`src/rtl/y86_prefetch_buffer.sv`:
```
// Y86-64 instruction prefetch buffer: fetches aligned 64-bit words into a
// circular byte queue and presents the length-decoded head instruction to fetch.
module y86_prefetch_buffer #(
  parameter int unsigned DEPTH    = 16,
  parameter logic [63:0] RESET_PC = 64'h0
) (
  input  logic        clk,
  input  logic        rst_n,
  input  logic        redirect_valid,
  input  logic [63:0] redirect_pc,
  output logic        out_valid,
  input  logic        out_ready,
  output logic [79:0] out_bytes,
  output logic [63:0] out_pc,
  output logic [3:0]  out_len,
  output logic        out_imem_error,
  output logic        mem_req,
  output logic [63:0] mem_addr,
  input  logic        mem_gnt,
  input  logic        mem_rvalid,
  input  logic [63:0] mem_rdata,
  input  logic        mem_rerror
);

  localparam int unsigned AW         = $clog2(DEPTH);
  localparam int unsigned CW         = AW + 1;
  localparam int unsigned WORD_BYTES = 8;
  localparam int unsigned OUT_BYTES  = 10;

  typedef enum logic [1:0] {
    ST_IDLE = 2'd0,
    ST_REQ  = 2'd1,
    ST_WAIT = 2'd2
  } state_t;

  state_t        r_state;
  logic [7:0]    r_q [DEPTH];
  logic [AW-1:0] r_head;
  logic [AW-1:0] r_tail;
  logic [CW-1:0] r_count;
  logic [63:0]   r_head_pc;
  logic [63:0]   r_fetch_addr;
  logic [2:0]    r_skip;
  logic          r_drop;
  logic          r_err;
  logic          r_mem_req;
  logic [63:0]   r_mem_addr;

  logic [3:0]    w_len;
  logic          w_has_instr;
  logic          w_err_state;
  logic          w_consume;
  logic          w_resp;
  logic          w_wr;
  logic          w_space_ok;
  logic [CW-1:0] w_written;
  logic [CW-1:0] w_consumed;

  // Length decode from the head icode; unknown icodes are passed through as 1 byte
  always_comb begin
    w_len = 4'd1;
    case (r_q[r_head][7:4])
      4'h0, 4'h1, 4'h9:       w_len = 4'd1;
      4'h2, 4'h6, 4'hA, 4'hB: w_len = 4'd2;
      4'h3, 4'h4, 4'h5:       w_len = 4'd10;
      4'h7, 4'h8:             w_len = 4'd9;
      default:                w_len = 4'd1;
    endcase
  end

  // A complete head instruction is delivered even after a later word faulted
  assign w_has_instr = (r_count >= CW'(w_len));
  assign w_err_state = r_err && !w_has_instr;
  assign w_consume   = w_has_instr && out_ready && !redirect_valid;
  assign w_consumed  = w_consume ? CW'(w_len) : '0;

  assign w_resp     = (r_state == ST_WAIT) && mem_rvalid;
  assign w_wr       = w_resp && !r_drop && !mem_rerror && !redirect_valid;
  assign w_written  = w_wr ? CW'(4'd8 - {1'b0, r_skip}) : '0;
  assign w_space_ok = (CW'(DEPTH) - r_count) >= CW'(WORD_BYTES);

  assign out_valid      = w_has_instr || r_err;
  assign out_imem_error = w_err_state;
  assign out_len        = w_err_state ? 4'd0 : w_len;
  assign out_pc         = r_head_pc;
  assign mem_req        = r_mem_req;
  assign mem_addr       = r_mem_addr;

  // Gather the head bytes, wrapping around the end of the queue
  always_comb begin
    out_bytes = '0;
    for (int i = 0; i < int'(OUT_BYTES); i++) begin
      out_bytes[8*i +: 8] = r_q[r_head + AW'(i)];
    end
  end

  // Response payload: bytes below the entry skip offset are not part of the stream
  always_ff @(posedge clk) begin
    if (w_wr) begin
      for (int j = 0; j < int'(WORD_BYTES); j++) begin
        if (3'(j) >= r_skip) begin
          r_q[r_tail + AW'(j) - AW'(r_skip)] <= mem_rdata[8*j +: 8];
        end
      end
    end
  end

  // Queue pointers, PC tracking and the single-outstanding memory FSM
  always_ff @(posedge clk or negedge rst_n) begin
    if (!rst_n) begin
      r_state      <= ST_IDLE;
      r_head       <= '0;
      r_tail       <= '0;
      r_count      <= '0;
      r_head_pc    <= RESET_PC;
      r_fetch_addr <= {RESET_PC[63:3], 3'b000};
      r_skip       <= RESET_PC[2:0];
      r_drop       <= 1'b0;
      r_err        <= 1'b0;
      r_mem_req    <= 1'b0;
      r_mem_addr   <= '0;
    end else if (redirect_valid) begin
      r_head       <= '0;
      r_tail       <= '0;
      r_count      <= '0;
      r_err        <= 1'b0;
      r_head_pc    <= redirect_pc;
      r_fetch_addr <= {redirect_pc[63:3], 3'b000};
      r_skip       <= redirect_pc[2:0];
      r_mem_req    <= 1'b0;
      case (r_state)
        ST_REQ: begin
          // A granted request still owes a response that must be discarded
          if (mem_gnt) begin
            r_state <= ST_WAIT;
            r_drop  <= 1'b1;
          end else begin
            r_state <= ST_IDLE;
          end
        end
        ST_WAIT: begin
          if (mem_rvalid) begin
            r_state <= ST_IDLE;
            r_drop  <= 1'b0;
          end else begin
            r_state <= ST_WAIT;
            r_drop  <= 1'b1;
          end
        end
        default: r_state <= ST_IDLE;
      endcase
    end else begin
      r_count <= r_count - w_consumed + w_written;
      if (w_consume) begin
        r_head    <= r_head + AW'(w_len);
        r_head_pc <= r_head_pc + 64'(w_len);
      end
      case (r_state)
        ST_IDLE: begin
          if (w_space_ok && !r_err && !r_drop) begin
            r_state    <= ST_REQ;
            r_mem_req  <= 1'b1;
            r_mem_addr <= r_fetch_addr;
          end
        end
        ST_REQ: begin
          if (mem_gnt) begin
            r_state      <= ST_WAIT;
            r_mem_req    <= 1'b0;
            r_fetch_addr <= r_fetch_addr + 64'd8;
          end
        end
        ST_WAIT: begin
          if (mem_rvalid) begin
            r_state <= ST_IDLE;
            if (r_drop) begin
              r_drop <= 1'b0;
            end else if (mem_rerror) begin
              r_err <= 1'b1;
            end else begin
              r_tail <= r_tail + AW'(w_written);
              r_skip <= 3'd0;
            end
          end
        end
        default: begin
          r_state   <= ST_IDLE;
          r_mem_req <= 1'b0;
        end
      endcase
    end
  end

endmodule
```
`config.mk`:
```
export PLATFORM = ihp-sg13g2
export DESIGN_NAME = y86_prefetch_buffer
export DESIGN_NICKNAME = d
export VERILOG_FILES = /design/src/rtl/y86_prefetch_buffer.sv
export SDC_FILE = /design/constraint.sdc
export NUM_CORES = 2
export LEC_CHECK = 0
export ABC_AREA = 0
export BUFFER_PORTS_ARGS = -buffer_cell sg13g2_buf_4
export CORE_MARGIN = 17
export CORE_UTILIZATION = 50
export DETAILED_ROUTE_END_ITERATION = 8
export PLACE_DENSITY = 0.74
export SYNTH_ARGS = -nofsm -noshare
export SYNTH_HDL_FRONTEND = slang
export SYNTH_SLANG_ARGS = --single-unit
```
`constraint.sdc`:
```
create_clock -name clk -period 3.3 [get_ports clk]
set_clock_uncertainty 0.2 [all_clocks]
set_input_delay 0.99 -clock clk [delete_from_list [all_inputs] [get_ports clk]]
set_output_delay 0.99 -clock clk [all_outputs]
set_load 0.03 [all_outputs]
```
# Word level (Yosys, flattened, before mapping)
# Memory sizes are Yosys's and may differ from the RTL's.
# Cells that the tools add are included.
# totals
ram_bits	128
regBits	213
inputBits	135
memories	2
mem_bits_ro	48
output_inout_bits	215
wordCells	161
# mem_list
memory	depth	word_bits	read_ports	rd_ports_with_merged_regs	wr	line	text
r_q	16	8	10	0	8	37	logic [7:0] r_q [DEPTH];
(no name shown)	16	3	1	0	0	62	case (r_q[r_head][7:4])
# op_classes
add_sub_neg	32
n_eq_ne	9
order_cmp	9
n_bitwise	1
reduce_logical	30
mux	67
# op_table
operator	n
2-to-1 mux 64 bit	5
adder 64 x 4 -> 64 bit	1
adder 64 x 4 -> 64 bit (second input constant)	1
2-to-1 mux 1 bit	36
2-to-1 mux 4 bit	9
adder 4 x 3 -> 4 bit (second input constant)	8
subtractor 4 x 3 -> 4 bit	8
adder 4 x 2 -> 4 bit (second input constant)	4
2-to-1 mux 3 bit	5
nonzero test 2 bit	7
2-to-1 mux 2 bit	6
inequality test 3 bit (second input constant)	4
AND reduction 4 bit	3
2-to-1 mux 5 bit	2
greater-or-equal comparator 3 bit (first input constant)	3
logical AND 1 bit	9
AND reduction 3 bit	3
adder 4 x 1 -> 4 bit (second input constant)	2
adder 4 bit	2
adder 4 bit (second input constant)	2
greater-or-equal comparator 1 x 3 -> 1 bit (first input constant)	2
greater-or-equal comparator 2 x 3 -> 1 bit (first input constant)	2
inequality test 2 bit (second input constant)	3
case mux 2 bit (3 select lines)	1
other kinds (16)	20

# Longest topological paths before layout
# logic_depth
word_depth	12
ltp_mapped	23
mapped_depth_nobuf	14

# Least setup slack after synthesis
# No wires, ideal clock.
# synth_timing
path_type	input to register
start	input port mem_gnt
end	register r_fetch_addr[63]
path_buffers	4
arrival_time_ns	3.000
slack_ns	-0.020
stages	16
path_cell_list	nand3b_1 buf_4 nor4_2 and3_1 buf_2 and3_1 buf_4 nand3_1 buf_2 nor4_2 and3_1 nand4_1 nor3_2 nand4_1 mux2_1 nor2_1
# synth_between
elab_chain_cells	2
# synth_rtl
item	line	text
start: declaration	19	input logic mem_gnt,
nonzero test 2 bit (no line)	-	
AND reduction 2 bit (no line)	-	
end signal: assignment	116	r_fetch_addr <= {RESET_PC[63:3], 3'b000};
end signal: assignment	128	r_fetch_addr <= {redirect_pc[63:3], 3'b000};
end signal: assignment	170	r_fetch_addr <= r_fetch_addr + 64'd8;
end: declaration	42	logic [63:0] r_fetch_addr;
# Every way passes these cells.
# A chain may end at the register's enable or synchronous reset.

# Final worst setup path
# layout_timing
start	register r_head[3]
end	output port out_len[3]
# layout_between
elab_chain_cells	6
# layout_rtl
item	line	text
start: declaration	38	logic [AW-1:0] r_head;
start signal: assignment	155	r_head <= r_head + AW'(w_len);
memory (16 x 8 bit) *	-	
memory (16 x 3 bit) *	-	
greater-or-equal comparator 5 x 4 -> 1 bit	72	assign w_has_instr = (r_count >= CW'(w_len));
zero test 1 bit	73	assign w_err_state = r_err && !w_has_instr;
logical AND 1 bit	73	
2-to-1 mux 4 bit *	84	assign out_len = w_err_state ? 4'd0 : w_len;
end: declaration	15	output logic [3:0] out_len,
# Mark *: on every way between the ends. The rest lies on a longest branch, timed or not.

==> flow_metrics.py <==
metrics = {
    "outcome": {
        "status": "finished with violations",
        "violations": "negative setup slack",
    },
    "sta": {
        "tightest_slew_ps": 553.2,
        "tns_ps": -1183,
        "hold_slack_ps": 108.7,
        "drv_fanout": 0,
        "hold_violations": 0,
        "timing.final.crit_share_pct": 106.5,
        "timing.final.ws_setup_ps": -215.8,
        "setup_violations": 13,
        "rsz0062_at_grt": "yes",
        "relSlewSlack_pct": 77.94,
        "drv_slew": 0,
        "max_freq_mhz": 284.4,
        "fin_crit_ps": 3516,
    },
    "critical_path": {
        "critical-path-top-delay-family": "buffers and inverters",
        "critPathArrivalTime_ps": 2330,
        "ff2ff_setup_slack_ps": -60,
        "cp-start-kind": "register",
        "path_buf_inv": 8,
        "crit_slowest_cell": "a221oi_1",
        "critical-path-max-stage-delay_ps": 280,
        "cp_common_cell": "buf_8",
        "ff2ff_path_depth": 23,
        "crit_chain": "buf_8 > buf_16 > mux4_1 > a221oi_1 > buf_8 > inv_8 > nor2b_1 > a22oi_1 > nand4_1 > buf_1 > a21oi_2 > buf_2 > o21ai_1 > inv_2 > buf_8",
        "crit_fanout": 6,
        "crit_type": "reg -> out",
        "r2r_start": "r_head[3]",
        "timing.rr.end": "out_pc[32]",
        "crit_path_end_kind": "primary output",
        "cp.required_ps": 2110,
    },
    "synthesis": {
        "netlist_area_sq_um": 56410,
        "synth_comb_area_leader": "multiplexers",
        "synthSimpleGateAreaFrac_pct": 16.34,
        "muxShareOfSynthArea_pct": 25.74,
        "syn_inst": 3871,
        "synth_ff_type": "dfrbpq_1",
        "yosysWarnings": 1,
        "synth_seq_area_share_pct": 29.09,
        "synth.area.top_cells": "dfrbpq_1, mux2_1, buf_1, o21ai_1, mux4_1",
        "yosysTopAreaCellShare_pct": 29.09,
        "synth-xor-area-share_pct": 3.628,
        "syn-mean-instance-area_sq_um": 14.57,
        "synth-seq-cells": 335,
        "yosysTopAreaCell": "dfrbpq_1",
        "synth_compound_gate_area_share_pct": 15.53,
        "synth_cell_types": 39,
    },
    "clock_network": {
        "h-tree-depth": 3,
        "insertion_delay_ps": 290,
        "clockBufferDepth": 3,
        "cts_hold_buf": 0,
        "cts_buffers": 51,
        "clk_root_buffer_cell": "buf_16",
        "cts_tree": "done",
        "cts.sinks": 335,
        "clkTransAtPathRegs_ps": 30,
    },
    "placement": {
        "dpl_cell_area_sq_um": 63420,
        "dpl.hpwl_um": 146800,
        "numPortBuffers": 345,
        "dpl.cell_count": 4437,
        "gp_congestion": 0.6321,
    },
    "routing": {
        "num_vias": 33407,
        "wl_per_cell_um": 39.55,
        "antenna_left": 0,
        "via_per_inst": 7.328,
        "route.detailed.drc": 0,
        "dr.pass1.iters": 5,
        "drt_wl_total_um": 180300,
        "initialDrtViolationCount": 3713,
    },
    "cells_and_area": {
        "diodes": 0,
        "final_common_cell": "mux2_1",
        "final_area_sq_um": 67030,
        "most-common-layout-cells": "mux2_1, buf_1, buf_4",
        "layout-drive-gt1-share_pct": 13.77,
        "final_cell_count_no_fill": 4559,
        "syn2layout_area_growth_pct": 18.82,
        "fin_nets": 4689,
        "fin_util_pct": 60.06,
    },
    "global_route": {
        "grt_overflow": 0,
        "grt_pass1_wl_um": 255700,
        "grt_max_degree": 9,
        "antenna_found_initial": 0,
        "grt_pass1_vias": 31748,
        "grt.total_usage_pct": 16.42,
    },
    "floorplan": {
        "initial_core_util_pct": 50.54,
        "design.die.area_sq_um": 136800,
        "taps": 0,
        "die_h_um": 369.9,
        "core_area_sq_um": 111600,
        "die_w_um": 369.9,
        "io_pins": 350,
        "rows": 88,
    },
    "job": {
        "cap_violations": 0,
    },
    "hold_path": {
        "hold_start": "r_err",
        "hold_class": "reg -> reg",
        "min_path_cells": 2,
        "holdPathEnd": "r_err",
    },
    "pwr": {
        "power_density_nw_per_um2": 312.4,
        "irDropWorstVdd_uv": 8012,
        "p_leak_nw": 3267,
    },
}
-- per-layer routing --
layer   routed length (um)  track usage [%]  up-vias
Metal1                   -                -    15099
Metal2               76140            37.38    15676
Metal3               81310            26.77     2427
Metal4               20590            2.325      205
Metal5                2276           0.3646        -
-- flip-flops by register name, indices dropped and copies added (netlist names), 2 cells and up --
| signal | cells |
|---|---|
| r_count | 5 |
| r_fetch_addr | 61 |
| out_pc | 64 |
| r_tail | 4 |
| r_q | 128 |
| mem_addr | 61 |
| r_state | 2 |
| r_skip | 3 |
| r_head | 4 |
-- worst max-delay path by stage --
stage                          from                to  slack (ps)  cells past startpoint
after floorplan             mem_gnt  r_fetch_addr[63]          30                     16
after global placement      mem_gnt  r_fetch_addr[63]        -240                     14
after detailed placement    mem_gnt  r_fetch_addr[63]        -270                     14
after CTS                 r_head[3]        out_len[1]        -170                     13
after global routing      r_head[3]        out_len[3]        -330                     15
final                     r_head[3]        out_len[3]        -220                     15
-- Yosys cell counts, types with 2 or more instances --
master	instances
xnor2_1	104
buf_1	531
nor4_2	4
a22oi_1	91
and4_1	18
o21ai_1	319
mux2_1	649
nor3_1	101
nor2_2	2
mux4_1	72
nor2b_1	57
buf_4	7
and2_1	91
buf_16	2
inv_1	128
nor4_1	37
dfrbpq_1	335
nand4_1	36
nor2_1	296
nand2b_1	81
nand3b_1	6
or3_1	5
or2_1	14
buf_8	5
nand2_1	252
and3_1	19
a21oi_1	281
nand3_1	57
inv_2	2
buf_2	61
a221oi_1	135
a21o_1	29
xor2_1	37
or4_1	2
-- kinds of logic after synthesis --
kind of cell	after synthesis
compound gates	855
mux	721
other cells	2
xor+xnor	141
flops	335
simple gates	1080
buf+inv	737
-- worst min-delay path, delay by kind of cell, from the launching register on --
kind             cells  cell delay, ps
AO/OA/AOI/OAI        1              50
flip-flops           1             190
AND/OR/NAND/NOR      1              30
-- final cells by class --
class | instances | area [sq um]
Fill cell | 5770 | 44580
Clock inverter | 1 | 5.443
Timing Repair Buffer | 1106 | 11640
Clock buffer | 57 | 2586
Inverter | 131 | 731.2
Sequential cell | 335 | 16410
Multi-Input combinational cell | 2797 | 34690
Tie cell | 132 | 958.0
-- per-stage QoR --
step / setup WS, ps / total power, W
floorplan: 25.23 / 0.01301
global placement: -241.0 / 0.01650
global route: -332.2 / 0.02160
CTS: -165.9 / 0.02064
detailed placement: -268.7 / 0.01664
finish: -215.8 / 0.02094
-- what timing repair did --
item | in CTS | in global routing
setup buffers | 44 | 40
pin swaps | 17 | 39
gates resized for setup | 48 | 54
setup endpoints to repair | 69 | 136
-- report_power, final --
group	total, W	internal [W]	switching [W]
registers	0.00729	0.00665	0.000637
clock network	0.00382	0.00251	0.00131
logic	0.00983	0.00476	0.00506
total	0.0209	0.0139	0.00701
Note: power is estimated with default switching activity, not from simulation.
